<file path="src/rtl/alu_op_sequencer.sv">
`default_nettype none
// ============================================================================
//  Module      : alu_op_sequencer
//  Description : Multi-cycle owner of the shared ALU datapath. Accepts one
//                (opcode, A, B) request, holds the ALU inputs for an
//                opcode-dependent settling time, captures the 64-bit Zin
//                result into HI/LO and offers it on a valid/ready handshake.
//  Options     : ALU_DIVZ_TRAP_EN - adds div_zero output; DIV by zero skips
//                EXEC and completes immediately with a zero result.
//  Revision    : 1.0 - initial release
// ============================================================================
module alu_op_sequencer #(
    parameter int unsigned MUL_CYCLES = 2,
    parameter int unsigned DIV_CYCLES = 4
) (
    input  logic        clock,
    input  logic        clear,
    input  logic        req_valid,
    output logic        req_ready,
    input  logic [4:0]  req_opcode,
    input  logic [31:0] req_a,
    input  logic [31:0] req_b,
    output logic [4:0]  alu_opcode,
    output logic [31:0] alu_a,
    output logic [31:0] alu_b,
    input  logic [63:0] alu_zin,
    output logic        res_valid,
    input  logic        res_ready,
    output logic [31:0] res_hi,
    output logic [31:0] res_lo,
    output logic        res_illegal,
    output logic        busy
`ifdef ALU_DIVZ_TRAP_EN
    ,
    output logic        div_zero
`endif
);

    // ALU opcode encodings
    localparam logic [4:0] C_OP_ADD  = 5'b01100;
    localparam logic [4:0] C_OP_SUB  = 5'b00100;
    localparam logic [4:0] C_OP_AND  = 5'b01010;
    localparam logic [4:0] C_OP_OR   = 5'b01011;
    localparam logic [4:0] C_OP_NOT  = 5'b10010;
    localparam logic [4:0] C_OP_NEG  = 5'b10001;
    localparam logic [4:0] C_OP_ROR  = 5'b01000;
    localparam logic [4:0] C_OP_ROL  = 5'b01001;
    localparam logic [4:0] C_OP_SHL  = 5'b00111;
    localparam logic [4:0] C_OP_SHR  = 5'b00101;
    localparam logic [4:0] C_OP_SHRA = 5'b00110;
    localparam logic [4:0] C_OP_MUL  = 5'b01111;
    localparam logic [4:0] C_OP_DIV  = 5'b00001;

    // Counter reload values (latency minus one); a zero latency behaves as one
    localparam logic [7:0] C_MUL_LAT_M1 = (MUL_CYCLES == 0) ? 8'd0 : 8'(MUL_CYCLES - 1);
    localparam logic [7:0] C_DIV_LAT_M1 = (DIV_CYCLES == 0) ? 8'd0 : 8'(DIV_CYCLES - 1);

    typedef enum logic [1:0] {
        ST_IDLE = 2'd0,
        ST_EXEC = 2'd1,
        ST_DONE = 2'd2
    } state_t;

    state_t      state_q;
    logic [7:0]  count_q;
    logic [4:0]  opcode_q;
    logic [31:0] a_q;
    logic [31:0] b_q;
    logic [31:0] hi_q;
    logic [31:0] lo_q;
    logic        illegal_q;
    logic        res_valid_q;
    logic        req_ready_q;
    logic        busy_q;

    logic        w_legal;
    logic [7:0]  w_lat_m1;
    logic        w_divz_trap;

    // Decode the incoming opcode into legality and settling-counter reload
    always_comb begin
        w_legal  = 1'b1;
        w_lat_m1 = 8'd0;
        case (req_opcode)
            C_OP_ADD, C_OP_SUB, C_OP_AND, C_OP_OR, C_OP_NOT, C_OP_NEG,
            C_OP_ROR, C_OP_ROL, C_OP_SHL, C_OP_SHR, C_OP_SHRA: w_lat_m1 = 8'd0;
            C_OP_MUL: w_lat_m1 = C_MUL_LAT_M1;
            C_OP_DIV: w_lat_m1 = C_DIV_LAT_M1;
            default:  w_legal  = 1'b0;
        endcase
    end

`ifdef ALU_DIVZ_TRAP_EN
    logic div_zero_q;
    assign w_divz_trap = (req_opcode == C_OP_DIV) && (req_b == 32'd0);
`else
    assign w_divz_trap = 1'b0;
`endif

    // Sequencer FSM: acceptance, settling countdown, result capture and hold
    always_ff @(posedge clock or negedge clear) begin
        if (!clear) begin
            state_q     <= ST_IDLE;
            count_q     <= 8'd0;
            opcode_q    <= 5'd0;
            a_q         <= 32'd0;
            b_q         <= 32'd0;
            hi_q        <= 32'd0;
            lo_q        <= 32'd0;
            illegal_q   <= 1'b0;
            res_valid_q <= 1'b0;
            req_ready_q <= 1'b1;
            busy_q      <= 1'b0;
`ifdef ALU_DIVZ_TRAP_EN
            div_zero_q  <= 1'b0;
`endif
        end else begin
            case (state_q)
                ST_IDLE: begin
                    if (req_valid) begin
                        opcode_q    <= req_opcode;
                        a_q         <= req_a;
                        b_q         <= req_b;
                        req_ready_q <= 1'b0;
                        busy_q      <= 1'b1;
`ifdef ALU_DIVZ_TRAP_EN
                        div_zero_q  <= w_divz_trap;
`endif
                        if (w_divz_trap) begin
                            // Divide-by-zero trap completes without touching the ALU
                            state_q     <= ST_DONE;
                            count_q     <= 8'd0;
                            hi_q        <= 32'd0;
                            lo_q        <= 32'd0;
                            illegal_q   <= 1'b0;
                            res_valid_q <= 1'b1;
                        end else if (!w_legal) begin
                            // Unsupported opcode completes immediately with a zero result
                            state_q     <= ST_DONE;
                            count_q     <= 8'd0;
                            hi_q        <= 32'd0;
                            lo_q        <= 32'd0;
                            illegal_q   <= 1'b1;
                            res_valid_q <= 1'b1;
                        end else begin
                            state_q     <= ST_EXEC;
                            count_q     <= w_lat_m1;
                        end
                    end
                end
                ST_EXEC: begin
                    if (count_q != 8'd0) begin
                        count_q <= count_q - 8'd1;
                    end else begin
                        // Last settling cycle: the ALU output is valid at this edge
                        hi_q        <= alu_zin[63:32];
                        lo_q        <= alu_zin[31:0];
                        illegal_q   <= 1'b0;
                        res_valid_q <= 1'b1;
                        state_q     <= ST_DONE;
                    end
                end
                ST_DONE: begin
                    // New requests are only seen in IDLE, so release does not overlap acceptance
                    if (res_ready) begin
                        res_valid_q <= 1'b0;
                        req_ready_q <= 1'b1;
                        busy_q      <= 1'b0;
                        state_q     <= ST_IDLE;
                    end
                end
                default: begin
                    state_q     <= ST_IDLE;
                    count_q     <= 8'd0;
                    res_valid_q <= 1'b0;
                    req_ready_q <= 1'b1;
                    busy_q      <= 1'b0;
                end
            endcase
        end
    end

    assign req_ready   = req_ready_q;
    assign busy        = busy_q;
    assign alu_opcode  = opcode_q;
    assign alu_a       = a_q;
    assign alu_b       = b_q;
    assign res_valid   = res_valid_q;
    assign res_hi      = hi_q;
    assign res_lo      = lo_q;
    assign res_illegal = illegal_q;
`ifdef ALU_DIVZ_TRAP_EN
    assign div_zero    = div_zero_q;
`endif

endmodule
`default_nettype wire

</file>
<file path="config.mk">
export PLATFORM = ihp-sg13g2
export DESIGN_NAME = alu_op_sequencer
export DESIGN_NICKNAME = d
export VERILOG_FILES = /design/src/rtl/alu_op_sequencer.sv
export SDC_FILE = /design/constraint.sdc
export NUM_CORES = 1
export LEC_CHECK = 0
export BUFFER_PORTS_ARGS = -buffer_cell sg13g2_buf_2
export CAP_MARGIN = 20
export CORE_MARGIN = 20
export CORE_UTILIZATION = 49
export CTS_CLUSTER_SIZE = 7
export DETAILED_ROUTE_END_ITERATION = 8
export GPL_ROUTABILITY_DRIVEN = 0
export PLACE_DENSITY = 0.9
export SYNTH_ARGS = -nofsm -noshare
export SYNTH_HDL_FRONTEND = slang
export SYNTH_SLANG_ARGS = --single-unit
</file>
<file path="constraint.sdc">
create_clock -name clock -period 1.3 [get_ports clock]
set_clock_uncertainty 0.05 [all_clocks]
set_input_delay 0.13 -clock clock [delete_from_list [all_inputs] [get_ports clock]]
set_output_delay 0.13 -clock clock [all_outputs]
set_load 0.03 [all_outputs]
</file>
==> impl_results.md, run 1 <==
* DR WL Metal3 at 13800 um
* Psw at around 1.9 mW
* Final wirelength at 35700 um
* Setup WS pre-CTS at -0.0518 ns
* Status: finished, violations left
* 1st-iter DRT viols at 539
* CP cell instances: dlygate4sd3_1 -> buf_2 -> nor3_2 -> and2_1 -> a221oi_1 -> a21o_1 -> buf_8 -> buf_8 -> buf_8 -> o21ai_1
* Worst Setup Path Type: in -> reg
* Die Footprint at 35700 um2
* Number of hold-slack violations in the final timing report at 0
* Most frequent CP cell: buf_8
* Fmax at roughly 0.77 GHz
* First-pass GRT wire length at 50800 um
* CP max stage cell: dlygate4sd3_1
* Nets@finish at 1152
* CTS root buf: buf_8
* Final min period at 1.29 ns
* Antenna Cells at 0
* Highest metal used: Metal4
* # Taps at 0
* H-tree levels at 5
* YS warnings at 1
* CTS tree: built
* Multi-input combinational cell area at about 3000 um2
* Sequential fraction of the synthesis area at 66.2%
* Initial Util at 50.9%
* Max-fanout violation count at 1
* Final period util at between 90% and 100%
* Ranking of synthesized cells by area: dfrbpq_1, mux2_1, o21ai_1
* Initial antenna violation count at 0
* Number of global-route vias before repair at 6020
* Failing checks: fanout limit
* Cell row count at 38
* WL Metal2 at 19200 um
* Core area at 21400 um2
* Post-synthesis cell type count at 24
* FF+latch count, synth at roughly 150
* Pwr/cell area at 665 nW/um2
* DRC violations left at 0
* Area Growth Syn to Fin at 61.7%
* Static Leakage at 453 nW
* Logic pwr share at 4.3%
* Clock share of power at 46.0%
* WL Metal4 at roughly 2800 um
* Total of max-cap violations at 0
* Number of I/O pins at 274
* Synth Cell Area at 10900 um2
* Post-route setup slack at slightly below 0.009 ns
* Synth area leader: dfrbpq_1
* First drt pass iteration count at 4
* RSZ-0062 raised after global routing: true
* Post-synth top cells: dfrbpq_1, o21ai_1, nand2_1
* Internal power at between 9 and 10 mW
* Synthesized area per cell at 21.3 um2
* Via-per-instance ratio at 5.93
* Most frequent cell after synthesis: dfrbpq_1
* Largest net degree at the start of global routing at 17
* WL/cell at 34.8 um
* FF/Latch Area at 7200 um2
* Req. time, crit path at 1.47 ns
* Top-area cell type share of the netlist area at 66.1%
* Mapped Cells at 512
* Sequential Power Share at 49.7%
* Slew headroom at 86.7%
* Dominant synthesized flop cell: dfrbpq_1
* Num CTS Buffers at 49
* Switching share of power at 16.0%
* CP peak stage delay at 0.36 ns
* DIE HEIGHT at 189 um
* Mapped Nets at 649
* Hpwl dp at 20400 um
* Clock latency at the later pin of the worst-skew pair at approximately 0.36 ns
* Antenna viol nets, final at 0
* Via count at roughly 6100
* Total gr overflow at 0
* Clock Tree Buf Depth at 3
* # fillers at roughly 600
* Hold crit path type: in -> reg
* Peak VDD IR at 35.7 mV
* CP max FO at 8
* Final Hold Slack at approximately 0.086 ns
* Number of port buffers at 273
* Count of pins over their slew limit at 0
* Slew @ Worst Pin at roughly 0.33 ns
* Fraction of layout cells with a size suffix above 1 at 35.2%
* Crit end category: flop
* Total GRT Usage at 12.9%
* WP data arrival at 1.46 ns
* Clock transition at path regs at around 0.030 ns
* CTS Sinks at 147
* Worst setup SP type: input port
* Final Setup Violations at 0
* Die W at 189 um
-- kinds of logic after synthesis --
| family | after synthesis | share of synthesized area, % |
|---|---|---|
| buf+inv | 97 | 6.48 |
| compound gates | 91 | 7.83 |
| simple gates | 108 | 8.03 |
| mux | 69 | 11.5 |
| flops | 147 | 66.2 |
-- power groups by stage --
stage / clock (mW) / combinational [mW] / sequential (mW)
global placement: 0 / 0.224 / 5.86
CTS: 5.30 / 0.481 / 5.82
finish: 5.38 / 0.509 / 5.82
global route: 5.61 / 0.533 / 5.81
detailed placement: 0 / 0.230 / 5.86
floorplan: 0 / 0.0110 / 5.87
-- repair_timing --
action                                  in CTS  in global routing
pin swaps                                    0                  5
hold endpoints to repair                   136                  0
endpoints found under the setup margin       1                104
setup buffers                                0                  2
resized for setup                            1                 23
hold buffers                               134                  0
-- registers in the layout (all words and copies together) (netlist names) --
register and cells:
res_illegal 1, alu_b 32, busy 1, count_q 8, res_hi 32, alu_a 32
res_lo 32, req_ready 1, alu_opcode 5, res_valid 1, state_q 2
-- worst max-delay path: cells and delay by family --
| kind | cells | cell delay (ns) |
|---|---|---|
| buf+inv | 5 | 0.73 |
| simple gates | 2 | 0.25 |
| compound gates | 3 | 0.34 |
-- per-stage QoR --
stage	setup TNS (ns)	total power, mW	util [%]	std cells	instance area (um2)
2_1_floorplan	0	5.88	-	512	10900
3_3_place_gp	0	6.09	64.3	829	13700
3_5_place_dp	-0.417	6.09	64.3	829	13700
4_1_cts	0	11.6	81.9	1025	17500
5_1_grt	-0.0879	12.0	82.3	1026	17600
6_report	0	11.7	82.3	1026	17600
-- cell type report --
cell class	instances	area share [%]
repair buffers	481	31.0
inverters	68	2.10
clock buffers	49	8.55
flip-flops and latches	147	40.9
multi-input cells	268	17.0
clock inverters	13	0.402
-- placed cells by master, fill, tap and decap left out, types with 5 or more instances in the layout --
cell type	synthesis	final
buf_8	5	44
a21o_1	6	6
nor2_1	8	8
buf_1	12	42
buf_4	4	6
o21ai_1	78	78
and2_1	6	5
dlygate4sd3_1	0	133
buf_2	8	288
buf_16	0	16
mux2_1	69	69
dfrbpq_1	147	146
a21oi_1	6	6
inv_1	68	81
nand2_1	73	72
-- per-layer routing --
metal,vias up,track usage [%]
Metal5,-,0
Metal4,0,1.57
Metal3,327,17.2
Metal2,2944,35.1
Metal1,2809,-
-- final timing paths --
path | slack, ns | cells after the start | startpoint | end
max | 0.009 | 10 | req_opcode[1] | res_lo[16]
min | 0.09 | 3 | req_opcode[0] | alu_opcode[0]
max reg2reg | 0.04 | 8 | count_q[0] | res_lo[16]
min reg2reg | 0.24 | 2 | res_hi[16] | res_hi[16]
max in group asynchronous | 0.69 | 3 | clear | alu_b[3]
min in group asynchronous | 0.13 | 2 | clear | res_hi[10]
No activity file was read; power rests on OpenSTA's default activity.
==> run 2, diff against run 1 <==
--- a/config.mk
+++ b/config.mk
@@ -12,7 +12,7 @@
 export CTS_CLUSTER_SIZE = 7
 export DETAILED_ROUTE_END_ITERATION = 8
 export GPL_ROUTABILITY_DRIVEN = 0
-export PLACE_DENSITY = 0.9
+export PLACE_DENSITY = 0.82
 export SYNTH_ARGS = -nofsm -noshare
 export SYNTH_HDL_FRONTEND = slang
 export SYNTH_SLANG_ARGS = --single-unit
==> run 2 against run 1 <==
  * The flow finishes with violations (fanout limit, setup timing)
  * Highest routed layer is now Metal5
  * Clock power grew 1%
  * Sequential share of layout area shrank 1.3 points
  * Wire length grew 10%
  * Cell count grew 1.8%
==> impl_results.md, run 2 (synthesized netlist as in run 1, its figures left out) <==
* Status: finished, violations left
* Failing checks: fanout limit, setup timing
* CP peak stage delay at 0.21 ns (-0.15 ns)
* CP bufs+invs at 1 (-4)
* Fin cells at 1044 (+1.8%)
* Crit end category: flop
* Initial antenna violation count at 0 (unchanged)
* WL/cell at 37.7 um (+8.2%)
* Fmax at 0.756 GHz (-2.4%)
* R2R Path Start: count_q[2]
* Total gr overflow at 0 (unchanged)
* Hold crit path type: in -> reg
* Design Area, Final at 18200 um2 (+3.3%)
* Slew headroom at 88.8% (+2.1 points)
* Fin util at 85.0% (+2.7 points)
* Placed cells at 839 (+1.2%)
* # Taps at 0 (unchanged)
* Antenna viol nets, final at 0 (unchanged)
* WP data arrival at 1.52 ns (+0.06 ns)
* Number of global-route vias before repair at 6331 (+5.2%)
* Die W at 189 um (unchanged)
* Largest net degree at the start of global routing at 17 (unchanged)
* Most frequent cells in the layout: buf_2, dfrbpq_1, dlygate4sd3_1
* CTS tree: built
* CP max FO at 7 (-1)
* Nets@finish at 1170 (+1.6%)
* Final wirelength at 39400 um (+10%)
* Internal power at 9.84 mW (+0.13%)
* Delay-heaviest family, CP: simple AND/OR/NAND/NOR gates
* DIE HEIGHT at 189 um (unchanged)
* Clock transition at path regs at 0.03 ns (about the same)
* H-tree levels at 5 (unchanged)
* Final Setup Violations at 7 (+7)
* Number of port buffers at 273 (unchanged)
* CP max stage cell: buf_1
* CTS Sinks at 147 (unchanged)
* Clock share of power at 46.1% (about the same)
* Hold endpoint: alu_opcode[4]
* First-pass GRT wire length at 54500 um (+7.3%)
* CP cell instances: nor4_2 -> nand3_1 -> nor2_2 -> buf_1 -> nor2_1 -> mux2_1
* Worst setup SP type: flop
* Slew @ Worst Pin at 0.280 ns (-0.0527 ns)
* Static Leakage at 435 nW (-3.8%)
* Via count at 6384 (+5.0%)
* Hold depth at 4 (+1)
* Tot Pwr at 11.8 mW (+0.76%)
* 1st-iter DRT viols at 423 (-22%)
* Core area at 21400 um2 (unchanged)
* Count of pins over their slew limit at 0 (unchanged)
* DRC violations left at 0 (unchanged)
* Peak VDD IR at 6.80 mV (-81%)
* # fillers at 551 (-10%)
* Total of max-cap violations at 0 (unchanged)
* Final period util at 102% (+2.4 points)
* Number of I/O pins at 274 (unchanged)
* R2R depth at 6 (-2)
* First drt pass iteration count at 4 (unchanged)
* Hpwl dp at 21400 um (+4.9%)
* Antenna Cells at 0 (unchanged)
* R2R Setup Slk at -0.02 ns (-0.06 ns)
* Via-per-instance ratio at 6.11 (+3.2%)
* Initial Util at 50.9% (unchanged)
* Psw at 1.95 mW (+4.1%)
* RSZ-0062 raised after global routing: true
* Commonest non-fill, non-tap cell in the layout: buf_2
* Fraction of layout cells with a size suffix above 1 at 37.4% (+2.2 points)
* Setup WS pre-CTS at -0.0535 ns (-0.00164 ns)
* Setup TNS at -0.0573 ns (-0.0573 ns)
* DP Area at 13900 um2 (+0.98%)
* Worst hold start: req_opcode[4]
* Req. time, crit path at 1.49 ns (+0.02 ns)
* Sequential Power Share at 49.3% (-0.4 points)
* Cell row count at 38 (unchanged)
* Clock Tree Buf Depth at 3 (unchanged)
* Max-fanout violation count at 1 (unchanged)
* Worst Setup Path Type: reg -> reg
* Pwr/cell area at 649 nW/um2 (-2.4%)
* Total GRT Usage at 13.9% (+1.0 points)
* Switching share of power at 16.6% (+0.53 points)
* Die Footprint at 35700 um2 (unchanged)
* FF-to-FF End: count_q[0]
* Clock latency at the later pin of the worst-skew pair at 0.37 ns (about the same)
* Final Hold Slack at 0.0958 ns (+0.0102 ns)
* CTS root buf: buf_8
* Num CTS Buffers at 49 (unchanged)
* Post-route setup slack at -0.0227 ns (-0.0316 ns)
* Area Growth Syn to Fin at 67.0%
* Final min period at 1.32 ns (+0.0316 ns)
* Number of hold-slack violations in the final timing report at 0 (unchanged)
* Logic pwr share at 4.6% (+0.3 points)
-- run 2: cell types whose count changed in the layout (fill, tap and decap cells not counted), moves of 5 or more --
cell and delta:
buf_1 +8, buf_8 +6, nand2_1 -20, buf_16 +8, nand2_2 +20, buf_4 -5
-- run 2: worst max path at each step --
stage | startpoint | end | slack (ns) | depth (start not counted)
final | count_q[2] | count_q[0] | -0.02 | 6
after global routing | count_q[2] | res_lo[1] | -0.09 | 7
after CTS | count_q[2] | res_hi[23] | 0.008 | 8
after detailed placement | req_opcode[2] | res_lo[19] | -0.05 | 9
after global placement | req_opcode[2] | res_valid | -0.02 | 9
after floorplan | count_q[0] | res_hi[0] | 0.1 | 9
-- run 2: worst register-to-register path, stage by stage (launching register included) --
cell and delay [ns]:
dfrbpq_2 0.20, nor4_2 0.20, nand3_1 0.18, nor2_2 0.13, buf_1 0.21, nor2_1 0.09, mux2_1 0.14
-- run 2: power groups by stage --
stage	registers [mW]	clock network, mW	logic, mW
finish	5.82	5.44	0.542
global route	5.81	5.66	0.563
CTS	5.82	5.34	0.499
detailed placement	5.86	0	0.242
global placement	5.86	0	0.235
floorplan	5.87	0	0.0110
-- run 2: timing repair --
action / in CTS / in global routing
gates resized for setup: 1 / 64
pin swaps: 0 / 8
setup buffers: 0 / 11
hold endpoints to repair: 135 / 0
hold buffers: 135 / 0
endpoints found under the setup margin: 11 / 82
cloned: 0 / 0
-- run 2: final cells by class --
class / instances / area, um2 / share of cell area [%]
clock buffers: 49 / 1500 / 8.28
flip-flops and latches: 147 / 7200 / 39.6
clock inverters: 13 / 70.8 / 0.389
inverters: 68 / 370 / 2.04
multi-input cells: 268 / 3070 / 16.9
repair buffers: 499 / 5960 / 32.8
-- run 2: metal layers --
layer | track usage (%) | vias up | wire length [um]
Metal2 | 34.9 | 3108 | 19400
Metal1 | - | 2850 | -
Metal4 | 2.32 | 10 | 3590
Metal5 | 0 | - | 12
Metal3 | 20.4 | 416 | 16300
